--- src/rtl/sun_pll_pkg.sv ---
// Shared types and constants for the SUN PLL lock controller.
package sun_pll_pkg;

  typedef enum logic [2:0] {
    ST_OFF,
    ST_SETTLE,
    ST_ACQ,
    ST_LOCK,
    ST_FAIL
  } pll_state_t;

  localparam int unsigned CNT_W     = 11;  // edge counter / FREQ_CNT width
  localparam int unsigned WIN_CNT_W = 10;  // window position counter, up to 1024 cycles
  localparam logic [CNT_W-1:0] CNT_MAX = '1;
  localparam int unsigned GOOD_RUN  = 4;   // consecutive good windows to lock
  localparam int unsigned BAD_RUN   = 2;   // consecutive bad windows to unlock

  function automatic int unsigned abs_diff(input logic [CNT_W-1:0] cnt,
                                           input int unsigned ref_val);
    int unsigned c;
    c = 32'(cnt);
    return (c > ref_val) ? c - ref_val : ref_val - c;
  endfunction

endpackage

--- src/rtl/sun_pll_fcnt.sv ---
// Feedback-toggle window counter: synchronizer, edge detect, per-window
// edge count and good/bad classification of the closing window.
module sun_pll_fcnt
  import sun_pll_pkg::*;
#(
  parameter int unsigned WIN_LEN    = 256,
  parameter int unsigned EXP_CNT    = 32,
  parameter int unsigned TOL_LOCK   = 1,
  parameter int unsigned TOL_UNLOCK = 3
) (
  input  logic             clk,
  input  logic             rstn,
  input  logic             run,
  input  logic             fb_tgl,
  output logic             win_end,
  output logic             win_good,
  output logic             win_bad,
  output logic [CNT_W-1:0] freq_cnt
);

  logic [2:0]           sync_q;
  logic                 fb_edge;
  logic [WIN_CNT_W-1:0] win_cnt;
  logic [CNT_W-1:0]     edge_cnt;
  logic [CNT_W-1:0]     cnt_next;
  int unsigned          err_abs;

  assign fb_edge = sync_q[2] ^ sync_q[1];

  // Classification uses cnt_next so an edge in the closing cycle is counted.
  always_comb begin
    cnt_next = edge_cnt;
    if (fb_edge && (edge_cnt != CNT_MAX)) cnt_next = edge_cnt + CNT_W'(1);
    err_abs  = abs_diff(cnt_next, EXP_CNT);
    win_end  = run && (win_cnt == WIN_CNT_W'(WIN_LEN - 1));
    win_good = (err_abs <= TOL_LOCK);
    win_bad  = (err_abs > TOL_UNLOCK);
  end

  always_ff @(posedge clk) begin
    if (!rstn) begin
      sync_q   <= '0;
      win_cnt  <= '0;
      edge_cnt <= '0;
      freq_cnt <= '0;
    end else begin
      sync_q <= {sync_q[1:0], fb_tgl};
      if (!run) begin
        win_cnt  <= '0;
        edge_cnt <= '0;
      end else if (win_end) begin
        freq_cnt <= cnt_next;
        win_cnt  <= '0;
        edge_cnt <= '0;
      end else begin
        win_cnt  <= win_cnt + WIN_CNT_W'(1);
        edge_cnt <= cnt_next;
      end
    end
  end

endmodule

--- src/rtl/sun_pll_ctrl.sv ---
// SUN PLL power-up / frequency-lock controller: settle, acquire, lock,
// timeout; outputs registered from the next state.
module sun_pll_ctrl
  import sun_pll_pkg::*;
#(
  parameter int unsigned WIN_LEN    = 256,
  parameter int unsigned EXP_CNT    = 32,
  parameter int unsigned TOL_LOCK   = 1,
  parameter int unsigned TOL_UNLOCK = 3,
  parameter int unsigned SETTLE     = 64,
  parameter int unsigned MAX_WIN    = 64
) (
  input  logic             CK_REF,
  input  logic             RSTN,
  input  logic             EN,
  input  logic             FB_TGL,
  output logic             PWRUP_1V8,
  output logic             LOCKED,
  output logic             CK_EN,
  output logic             ERR,
  output logic [CNT_W-1:0] FREQ_CNT
);

  localparam int unsigned SET_W = $clog2(SETTLE + 1);
  localparam int unsigned WN_W  = $clog2(MAX_WIN + 1);

  pll_state_t       state_q, state_d;
  logic [SET_W-1:0] settle_q, settle_d;
  logic [WN_W-1:0]  nwin_q, nwin_d;
  logic [2:0]       good_q, good_d;
  logic             bad_q, bad_d;
  logic             pwrup_d, lock_d, err_d;
  logic             run, win_end, win_good, win_bad;

  assign run   = (state_q == ST_ACQ) || (state_q == ST_LOCK);
  assign CK_EN = LOCKED;

  sun_pll_fcnt #(
    .WIN_LEN   (WIN_LEN),
    .EXP_CNT   (EXP_CNT),
    .TOL_LOCK  (TOL_LOCK),
    .TOL_UNLOCK(TOL_UNLOCK)
  ) u_fcnt (
    .clk     (CK_REF),
    .rstn    (RSTN),
    .run     (run),
    .fb_tgl  (FB_TGL),
    .win_end (win_end),
    .win_good(win_good),
    .win_bad (win_bad),
    .freq_cnt(FREQ_CNT)
  );

  always_comb begin
    state_d  = state_q;
    settle_d = '0;
    nwin_d   = nwin_q;
    good_d   = good_q;
    bad_d    = bad_q;
    if (!EN) begin
      state_d = ST_OFF;
      nwin_d  = '0;
      good_d  = '0;
      bad_d   = 1'b0;
    end else begin
      unique case (state_q)
        ST_OFF:    state_d = ST_SETTLE;
        ST_SETTLE: begin
          if (settle_q == SET_W'(SETTLE - 1)) begin
            state_d = ST_ACQ;
            nwin_d  = '0;
            good_d  = '0;
          end else begin
            settle_d = settle_q + SET_W'(1);
          end
        end
        ST_ACQ: begin
          if (win_end) begin
            nwin_d = nwin_q + WN_W'(1);
            good_d = win_good ? good_q + 3'd1 : 3'd0;
            // A window completing the good streak locks even if it is also the last allowed.
            if (win_good && (good_q == 3'(GOOD_RUN - 1))) begin
              state_d = ST_LOCK;
              good_d  = '0;
              bad_d   = 1'b0;
            end else if (nwin_q == WN_W'(MAX_WIN - 1)) begin
              state_d = ST_FAIL;
            end
          end
        end
        ST_LOCK: begin
          if (win_end) begin
            if (!win_bad) begin
              bad_d = 1'b0;
            end else if (bad_q) begin
              state_d = ST_ACQ;
              bad_d   = 1'b0;
              good_d  = '0;
              nwin_d  = '0;
            end else begin
              bad_d = 1'b1;
            end
          end
        end
        ST_FAIL:   state_d = ST_FAIL;
        default:   state_d = ST_OFF;
      endcase
    end
    pwrup_d = (state_d == ST_SETTLE) || (state_d == ST_ACQ) || (state_d == ST_LOCK);
    lock_d  = (state_d == ST_LOCK);
    err_d   = (state_d == ST_FAIL);
  end

  always_ff @(posedge CK_REF) begin
    if (!RSTN) begin
      state_q   <= ST_OFF;
      settle_q  <= '0;
      nwin_q    <= '0;
      good_q    <= '0;
      bad_q     <= 1'b0;
      PWRUP_1V8 <= 1'b0;
      LOCKED    <= 1'b0;
      ERR       <= 1'b0;
    end else begin
      state_q   <= state_d;
      settle_q  <= settle_d;
      nwin_q    <= nwin_d;
      good_q    <= good_d;
      bad_q     <= bad_d;
      PWRUP_1V8 <= pwrup_d;
      LOCKED    <= lock_d;
      ERR       <= err_d;
    end
  end

endmodule

--- config.mk ---
export PLATFORM = asap7
export DESIGN_NAME = sun_pll_ctrl
export DESIGN_NICKNAME = d
export VERILOG_FILES = /design/src/rtl/sun_pll_pkg.sv /design/src/rtl/sun_pll_fcnt.sv /design/src/rtl/sun_pll_ctrl.sv
export SDC_FILE = /design/constraint.sdc
export NUM_CORES = 1
export LEC_CHECK = 0
export BUFFER_PORTS_ARGS = -buffer_cell BUFx2_ASAP7_75t_R
export CELL_PAD_IN_SITES_DETAIL_PLACEMENT = 1
export CELL_PAD_IN_SITES_GLOBAL_PLACEMENT = 2
export CORE_UTILIZATION = 36
export CORNER = TC
export DETAILED_ROUTE_END_ITERATION = 16
export PLACE_DENSITY = 0.89
export SLEW_MARGIN = 25
export SYNTH_ARGS = -nofsm -noshare
export SYNTH_HDL_FRONTEND = slang
export SYNTH_SLANG_ARGS = --single-unit
--- constraint.sdc ---
# times in ps, capacitances in fF
create_clock -name CK_REF -period 370 [get_ports CK_REF]
set_input_delay 37 -clock CK_REF [delete_from_list [all_inputs] [get_ports CK_REF]]
set_output_delay 37 -clock CK_REF [all_outputs]
set_load 1 [all_outputs]
==> results of run 1 <==
-- final cells by class --
type                    count  area (µm²)  area share
flip-flops and latches     58       16.91      0.3509
inverters                  41       1.793     0.03721
well taps                  78       2.274     0.04719
multi-input cells         215       22.21      0.4607
clock inverters             3      0.2187    0.004537
repair buffers             39       3.135     0.06503
clock buffers              13       1.662     0.03448
-- registers in the layout (all words and copies together), names as in the netlist --
name	count
nwin_q	7
u_fcnt.sync_q	3
state_q	2
u_fcnt.edge_cnt	11
settle_q	7
good_q	3
CK_EN	1
u_fcnt.win_cnt	10
PWRUP_1V8	1
ERR	1
u_fcnt.freq_cnt	11
bad_q	1
-- placed cells by master, fill, tap and decap left out, drive strengths merged --
cell	count
NAND3	1
OR3	16
DFFHQN	58
INV	44
AND3	36
OAI21	11
AOI22	1
NOR3	2
XOR2	6
AO21	15
OA21	6
XNOR2	5
AND2	20
AND4	6
OA31	2
AOI21	7
BUF	52
AOI211	3
OR2	12
AO211	1
OA211	14
NOR2	12
AO32	8
AND5	2
OR4	4
OR5	4
NAND2	21
-- per-layer routing --
| layer | vias up | routed length (µm) |
|---|---|---|
| M5 | 0 | 17 |
| M6 | 0 | 0 |
| M7 | - | 0 |
| M4 | 28 | 38 |
| M2 | 1599 | 318 |
| M3 | 64 | 383 |
| M1 | 1200 | - |
-- critical path: cells and delay by family, from the launching register on --
family | cells | cell delay (ps)
AO/OA/AOI/OAI | 3 | 78
XOR/XNOR | 1 | 42
buffers and inverters | 1 | 24
flip-flops | 1 | 62
AND/OR/NAND/NOR | 4 | 137
-- timing repair --
item                                    in CTS  in global routing
hold buffers                                 1                  0
endpoints found under the setup margin       0                 10
setup buffers                                0                  1
gates resized for setup                      0                  1
endpoints found under the hold margin        1                  0
-- worst max-delay path by stage --
| stage | cells past startpoint | endpoint | start | slack [ps] |
|---|---|---|---|---|
| after global routing | 9 | CK_EN | u_fcnt.edge_cnt[2] | 1 |
| final | 9 | CK_EN | u_fcnt.sync_q[1] | 11 |
| after CTS | 9 | good_q[2] | u_fcnt.edge_cnt[7] | 4 |
| after floorplan | 9 | CK_EN | u_fcnt.edge_cnt[8] | -12 |
| after detailed placement | 8 | CK_EN | u_fcnt.edge_cnt[7] | 9 |
| after global placement | 8 | CK_EN | u_fcnt.edge_cnt[7] | 14 |
-- kinds of logic after synthesis --
group / Yosys count / synth area share
AO/OA/AOI/OAI: 68 / 0.1901
XOR/XNOR: 11 / 0.04264
buffers and inverters: 52 / 0.06257
flip-flops: 58 / 0.4055
AND/OR/NAND/NOR: 136 / 0.2992
-- metrics by stage --
| stage | utilization | setup slack, ps | TNS (ps) | area, µm² |
|---|---|---|---|---|
| after floorplan | - | -12.18 | -31.77 | 41.71 |
| after global placement | 0.4099 | 14.02 | 0 | 46.15 |
| after detailed placement | 0.4099 | 8.600 | 0 | 46.15 |
| after CTS | 0.4272 | 4.039 | 0 | 48.10 |
| after global routing | 0.4281 | 1.023 | 0 | 48.20 |
| final | 0.4281 | 11.26 | 0 | 48.20 |
-- power by group --
part	internal, W	switching [W]
Sequential	0.000185	0.000000628
Clock	0.0000860	0.0000707
Combinational	0.00000593	0.00000831
Total	0.000277	0.0000796
==> results.yml, run 1 <==
outcome:
  status: "finished clean"
synthesis:
  synth_seq_area_share: 0.4055
  syn-cell-area_um2: 41.71
  synth_nets: 329
  synth_flop_cell: "DFFHQNx1"
  ys_ff_latch: 58
  synth_cell_types: 32
  synthArstFlopShare: 0
  synth.avg_cell_area_um2: 0.1283
  synth_area_leaders: "DFFHQNx1 (41%), AND3x1 (7.3%), NAND2x1 (4.4%), INVx1 (4.3%), AND2x2 (4.2%)"
  syn_inst: 325
  yosys.cell_count.top_type: "DFFHQNx1"
  ys_warn_count: 1
  synth_top_area_frac: 0.4055
  synthTopCellsByCount: "DFFHQNx1 (58), INVx1 (41), AND3x1 (35), NAND2x1 (21), AND2x2 (20)"
  yosys.area.top_type: "DFFHQNx1"
clock_network:
  cts.sinks: 58
  cts_buffers: 9
  clock_path_buffers: 2
  clkLatencyLatePin_ps: 62
  h-tree-depth: 3
  clock-root-buffer: "BUFx4"
  cts_tree: "built"
  path_clk_slew_ps: 21
critical_path:
  ff2ff_setup_slack_ps: 11
  rr_endpoint: "CK_EN"
  worst_path_max_delay_cell: "DFFHQNx1"
  required_ps: 417
  cp_cell_sequence: "XOR2x2 > OA31x2 > BUFx3 > NOR2x1 > OA31x2 > OR3x2 > OR5x1 > AND3x2 > AOI211x1"
  cpPeakStageDelay_ps: 62
  worst-setup-path-type: "reg2reg"
  cp.arrival_ps: 406
  cpMostUsedCell: "OA31x2"
  cp-start-kind: "flop"
  reg2regPathDepth: 9
  cp_max_fo: 7
  worstSetupEndpointType: "flop"
  regToRegStartpoint: "u_fcnt.sync_q[1]"
finish:
  antenna_cells: 0
  area_delta_synth_final_pct: 15.56
  fillerInstances: 715
  nNetsFinal: 368
  fin_cells: 447
  drive_above_1_share: 0.3360
grt:
  grt_max_degree: 29
  grtUsagem2: 0.1256
  grt.busiest_layer: "M2"
  grt_pass1_vias: 2883
  grt_pass1_wl_mm: 1.281
  grt_overflow: 0
  grt_util_m3: 0.1217
  use_m4: 0.02793
  grtUsageTotal: 0.05961
timing:
  rsz0062_at_grt: "no"
  finalHoldViolCount: 0
  report.final.slew_viol_count: 0
  final.min_clock_period_ps: 358.7
  worst_pin_slew_ps: 94.19
  hold-worst-slack_ps: 9.205
  slew_headroom: 0.7057
  setup_violations: 0
  finalClockSkew_ps: 4.001
  final_min_period_over_clock_period: 0.9696
  max_freq_mhz: 2788
min_path:
  worstHoldPathType: "in2reg"
  holdPathEnd: "u_fcnt.sync_q[0]"
  min-delay-start: "FB_TGL"
  min_path_cells: 3
route:
  vias: 2891
  drcViolationCount: 0
  drt-vias-per-instance: 6.468
  wl_per_cell_um: 1.694
  finalWirelength_um: 757
  ant_nets: 0
  drt-initial-drc-count: 60
  first_pass_iters: 4
die:
  die_w_um: 12.76
  dieArea_um2: 162.9
  num_io_pins: 19
  num_rows: 39
  core_area_um2: 112.6
  die_h_um: 12.76
  start_util: 0.3705
placed_design:
  hpwl_um: 558.6
  portBuffers: 18
  place_congestion: 0.5517
  dpl.cell_count: 429
power:
  leakage_nw: 47.02
  peakVddDrop_mv: 2.822
  power_density_nw_per_um2: 7406
  power_w: 0.0003570
run:
  cap_violations: 0
Note: power is estimated with default switching activity, not from simulation.
==> run 2: changes to the inputs <==
--- a/config.mk
+++ b/config.mk
@@ -6,13 +6,13 @@
 export NUM_CORES = 1
 export LEC_CHECK = 0
 export BUFFER_PORTS_ARGS = -buffer_cell BUFx2_ASAP7_75t_R
-export CELL_PAD_IN_SITES_DETAIL_PLACEMENT = 1
-export CELL_PAD_IN_SITES_GLOBAL_PLACEMENT = 2
-export CORE_UTILIZATION = 36
+export CELL_PAD_IN_SITES_DETAIL_PLACEMENT = 0
+export CELL_PAD_IN_SITES_GLOBAL_PLACEMENT = 1
+export CORE_UTILIZATION = 44
 export CORNER = TC
 export DETAILED_ROUTE_END_ITERATION = 16
-export PLACE_DENSITY = 0.89
-export SLEW_MARGIN = 25
+export PLACE_DENSITY = 0.82
+export SLEW_MARGIN = 20
 export SYNTH_ARGS = -nofsm -noshare
 export SYNTH_HDL_FRONTEND = slang
 export SYNTH_SLANG_ARGS = --single-unit
==> run 2 against run 1 <==
Effect of this change:
- total power increased by 9.7%
- flip-flop and latch count unchanged
- clock power increased by 22%
- utilization increased by 11 points
- global-route usage increased by 0.31 points
- maximum frequency decreased by 1.6%
- register-to-register slack got worse by 6 ps
- worst setup slack got worse by 5.8 ps
- critical path depth decreased by 1
- critical path type unchanged
- critical endpoint unchanged
- largest power group is now clock
==> results.yml, run 2 (synthesis gave the netlist of run 1 again) <==
grt:
  use_m4: 0.02222
  grtUsageTotal: 0.06275
  grt_util_m3: 0.1291
  grt_pass1_vias: 2643
  grt_pass1_wl_mm: 1.132
  grt_max_degree: 29
  grt.busiest_layer: "M2"
  grtUsagem2: 0.1329
  grt_overflow: 0
placed_design:
  dpl.cell_count: 422
  portBuffers: 18
  hpwl_um: 498.2
  place_congestion: 0.5354
finish:
  final_util: 0.5339
  nNetsFinal: 372
  top_regs: "u_fcnt.edge_cnt: 11 flops, u_fcnt.freq_cnt: 11 flops, u_fcnt.win_cnt: 10 flops"
  fin_cells: 442
  mostFrequentLayoutCell: "DFFHQNx1"
  area_delta_synth_final_pct: 16.92
  layout_common_cells: "DFFHQNx1 (58), INVx1 (41), AND3x1 (35), BUFx2 (28), BUFx3 (24)"
  drive_above_1_share: 0.3387
  antenna_cells: 0
outcome:
  status: "finished clean"
critical_path:
  critPathTopFamily: "simple AND/OR/NAND/NOR gates"
  required_ps: 417
  worst-setup-path-type: "reg2reg"
  crit_buf_inv: 0
  cp.arrival_ps: 412
  reg2regPathDepth: 8
  regToRegStartpoint: "u_fcnt.edge_cnt[1]"
  cp-start-kind: "flop"
  rr_endpoint: "CK_EN"
  worstSetupEndpointType: "flop"
  cp_cell_sequence: "OR3x1 > OA31x2 > XNOR2x1 > AND2x2 > AO32x1 > OR5x1 > AND3x2 > AOI211x1"
  cp_max_fo: 6
  ff2ff_setup_slack_ps: 6
  cpPeakStageDelay_ps: 69
  worst_path_max_delay_cell: "DFFHQNx1"
timing:
  worst_pin_slew_ps: 92.64
  report.final.slew_viol_count: 0
  rsz0062_at_grt: "yes"
  max_freq_mhz: 2744
  finalClockSkew_ps: 6.054
  setup_violations: 0
  final_min_period_over_clock_period: 0.9851
  finalHoldViolCount: 0
  final.min_clock_period_ps: 364.5
  slew_headroom: 0.7105
clock_network:
  path_clk_slew_ps: 30
  clock-root-buffer: "BUFx2"
  h-tree-depth: 3
  cts_buffers: 9
  clkLatencyLatePin_ps: 62
  cts.sinks: 58
  cts_tree: "built"
  clock_path_buffers: 2
min_path:
  worstHoldPathType: "in2reg"
  min_path_cells: 3
  min-delay-start: "FB_TGL"
  holdPathEnd: "u_fcnt.sync_q[0]"
run:
  cap_violations: 0
die:
  start_util: 0.4567
  dieArea_um2: 137.7
  num_rows: 35
  die_w_um: 11.74
  core_area_um2: 91.34
  num_io_pins: 19
  die_h_um: 11.74
power:
  peakVddDrop_mv: 2.701
  power_density_nw_per_um2: 8026
  leakage_nw: 48.71
route:
  drt-vias-per-instance: 6.509
  drcViolationCount: 0
  first_pass_iters: 3
  wl_per_cell_um: 1.532
  drt-initial-drc-count: 59
  ant_nets: 0
  vias: 2877
  finalWirelength_um: 677
run 2: cell types whose count changed in the layout (fill, tap and decap cells not counted), sizes merged:
| cell | delta |
|---|---|
| INV | -3 |
| BUF | +6 |
run 2: worst max-delay path by stage:
stage	from	to	slack, ps	cells after the start
after global placement	u_fcnt.edge_cnt[9]	CK_EN	15	8
after floorplan	u_fcnt.edge_cnt[8]	CK_EN	-12	9
after detailed placement	u_fcnt.edge_cnt[9]	CK_EN	8	8
after CTS	u_fcnt.edge_cnt[9]	CK_EN	2	8
after global routing	u_fcnt.edge_cnt[10]	CK_EN	-5	8
final	u_fcnt.edge_cnt[1]	CK_EN	6	8
run 2: report_power, final:
group,switching (W),leakage [nW],internal [W]
clock,0.0000692,3.27,0.000123
sequential,0.000000667,12.7,0.000185
combinational,0.00000814,32.7,0.00000591
run 2: stage by stage:
step	worst slack (ps)	total power (W)	TNS (ps)	cell area (µm²)	hold slack, ps
3_5_place_dp	7.970	0.0002074	0	46.00	59.80
5_1_grt	-5.077	0.0004005	-9.836	48.77	0.6373
3_3_place_gp	14.64	0.0002073	0	46.00	59.81
2_1_floorplan	-12.18	0.0002059	-31.77	41.71	43.05
6_report	5.502	0.0003914	0	48.77	6.827
4_1_cts	1.751	0.0003929	0	48.42	5.020
run 2: layout make-up:
| cell class | instances | area, µm² |
|---|---|---|
| Fill cell | 457 | 42.57 |
| Clock buffer | 15 | 2.347 |
| Inverter | 41 | 1.793 |
| Multi-Input combinational cell | 215 | 22.19 |
| Timing Repair Buffer | 43 | 3.485 |
| Sequential cell | 58 | 16.91 |
| Tap cell | 70 | 2.041 |
run 2: layer usage:
layer | up-vias | wire, µm
M1 | 1207 | -
M2 | 1550 | 275
M3 | 98 | 344
M4 | 22 | 35
M5 | 0 | 22
M6 | 0 | 0
M7 | - | 0
run 2: worst reg2reg max path: stages (launching register included):
cell,delay (ps)
DFFHQNx1,69
OR3x1,52
OA31x2,41
XNOR2x1,33
AND2x2,26
AO32x1,38
OR5x1,50
AND3x2,26
AOI211x1,16
run 2: timing repair:
| item | 4_1_cts | 5_1_grt |
|---|---|---|
| resized for setup | 0 | 0 |
| hold buffers | 1 | 0 |
| endpoints found under the setup margin | 0 | 12 |
| setup buffers | 0 | 4 |
| hold endpoints to repair | 1 | 0 |
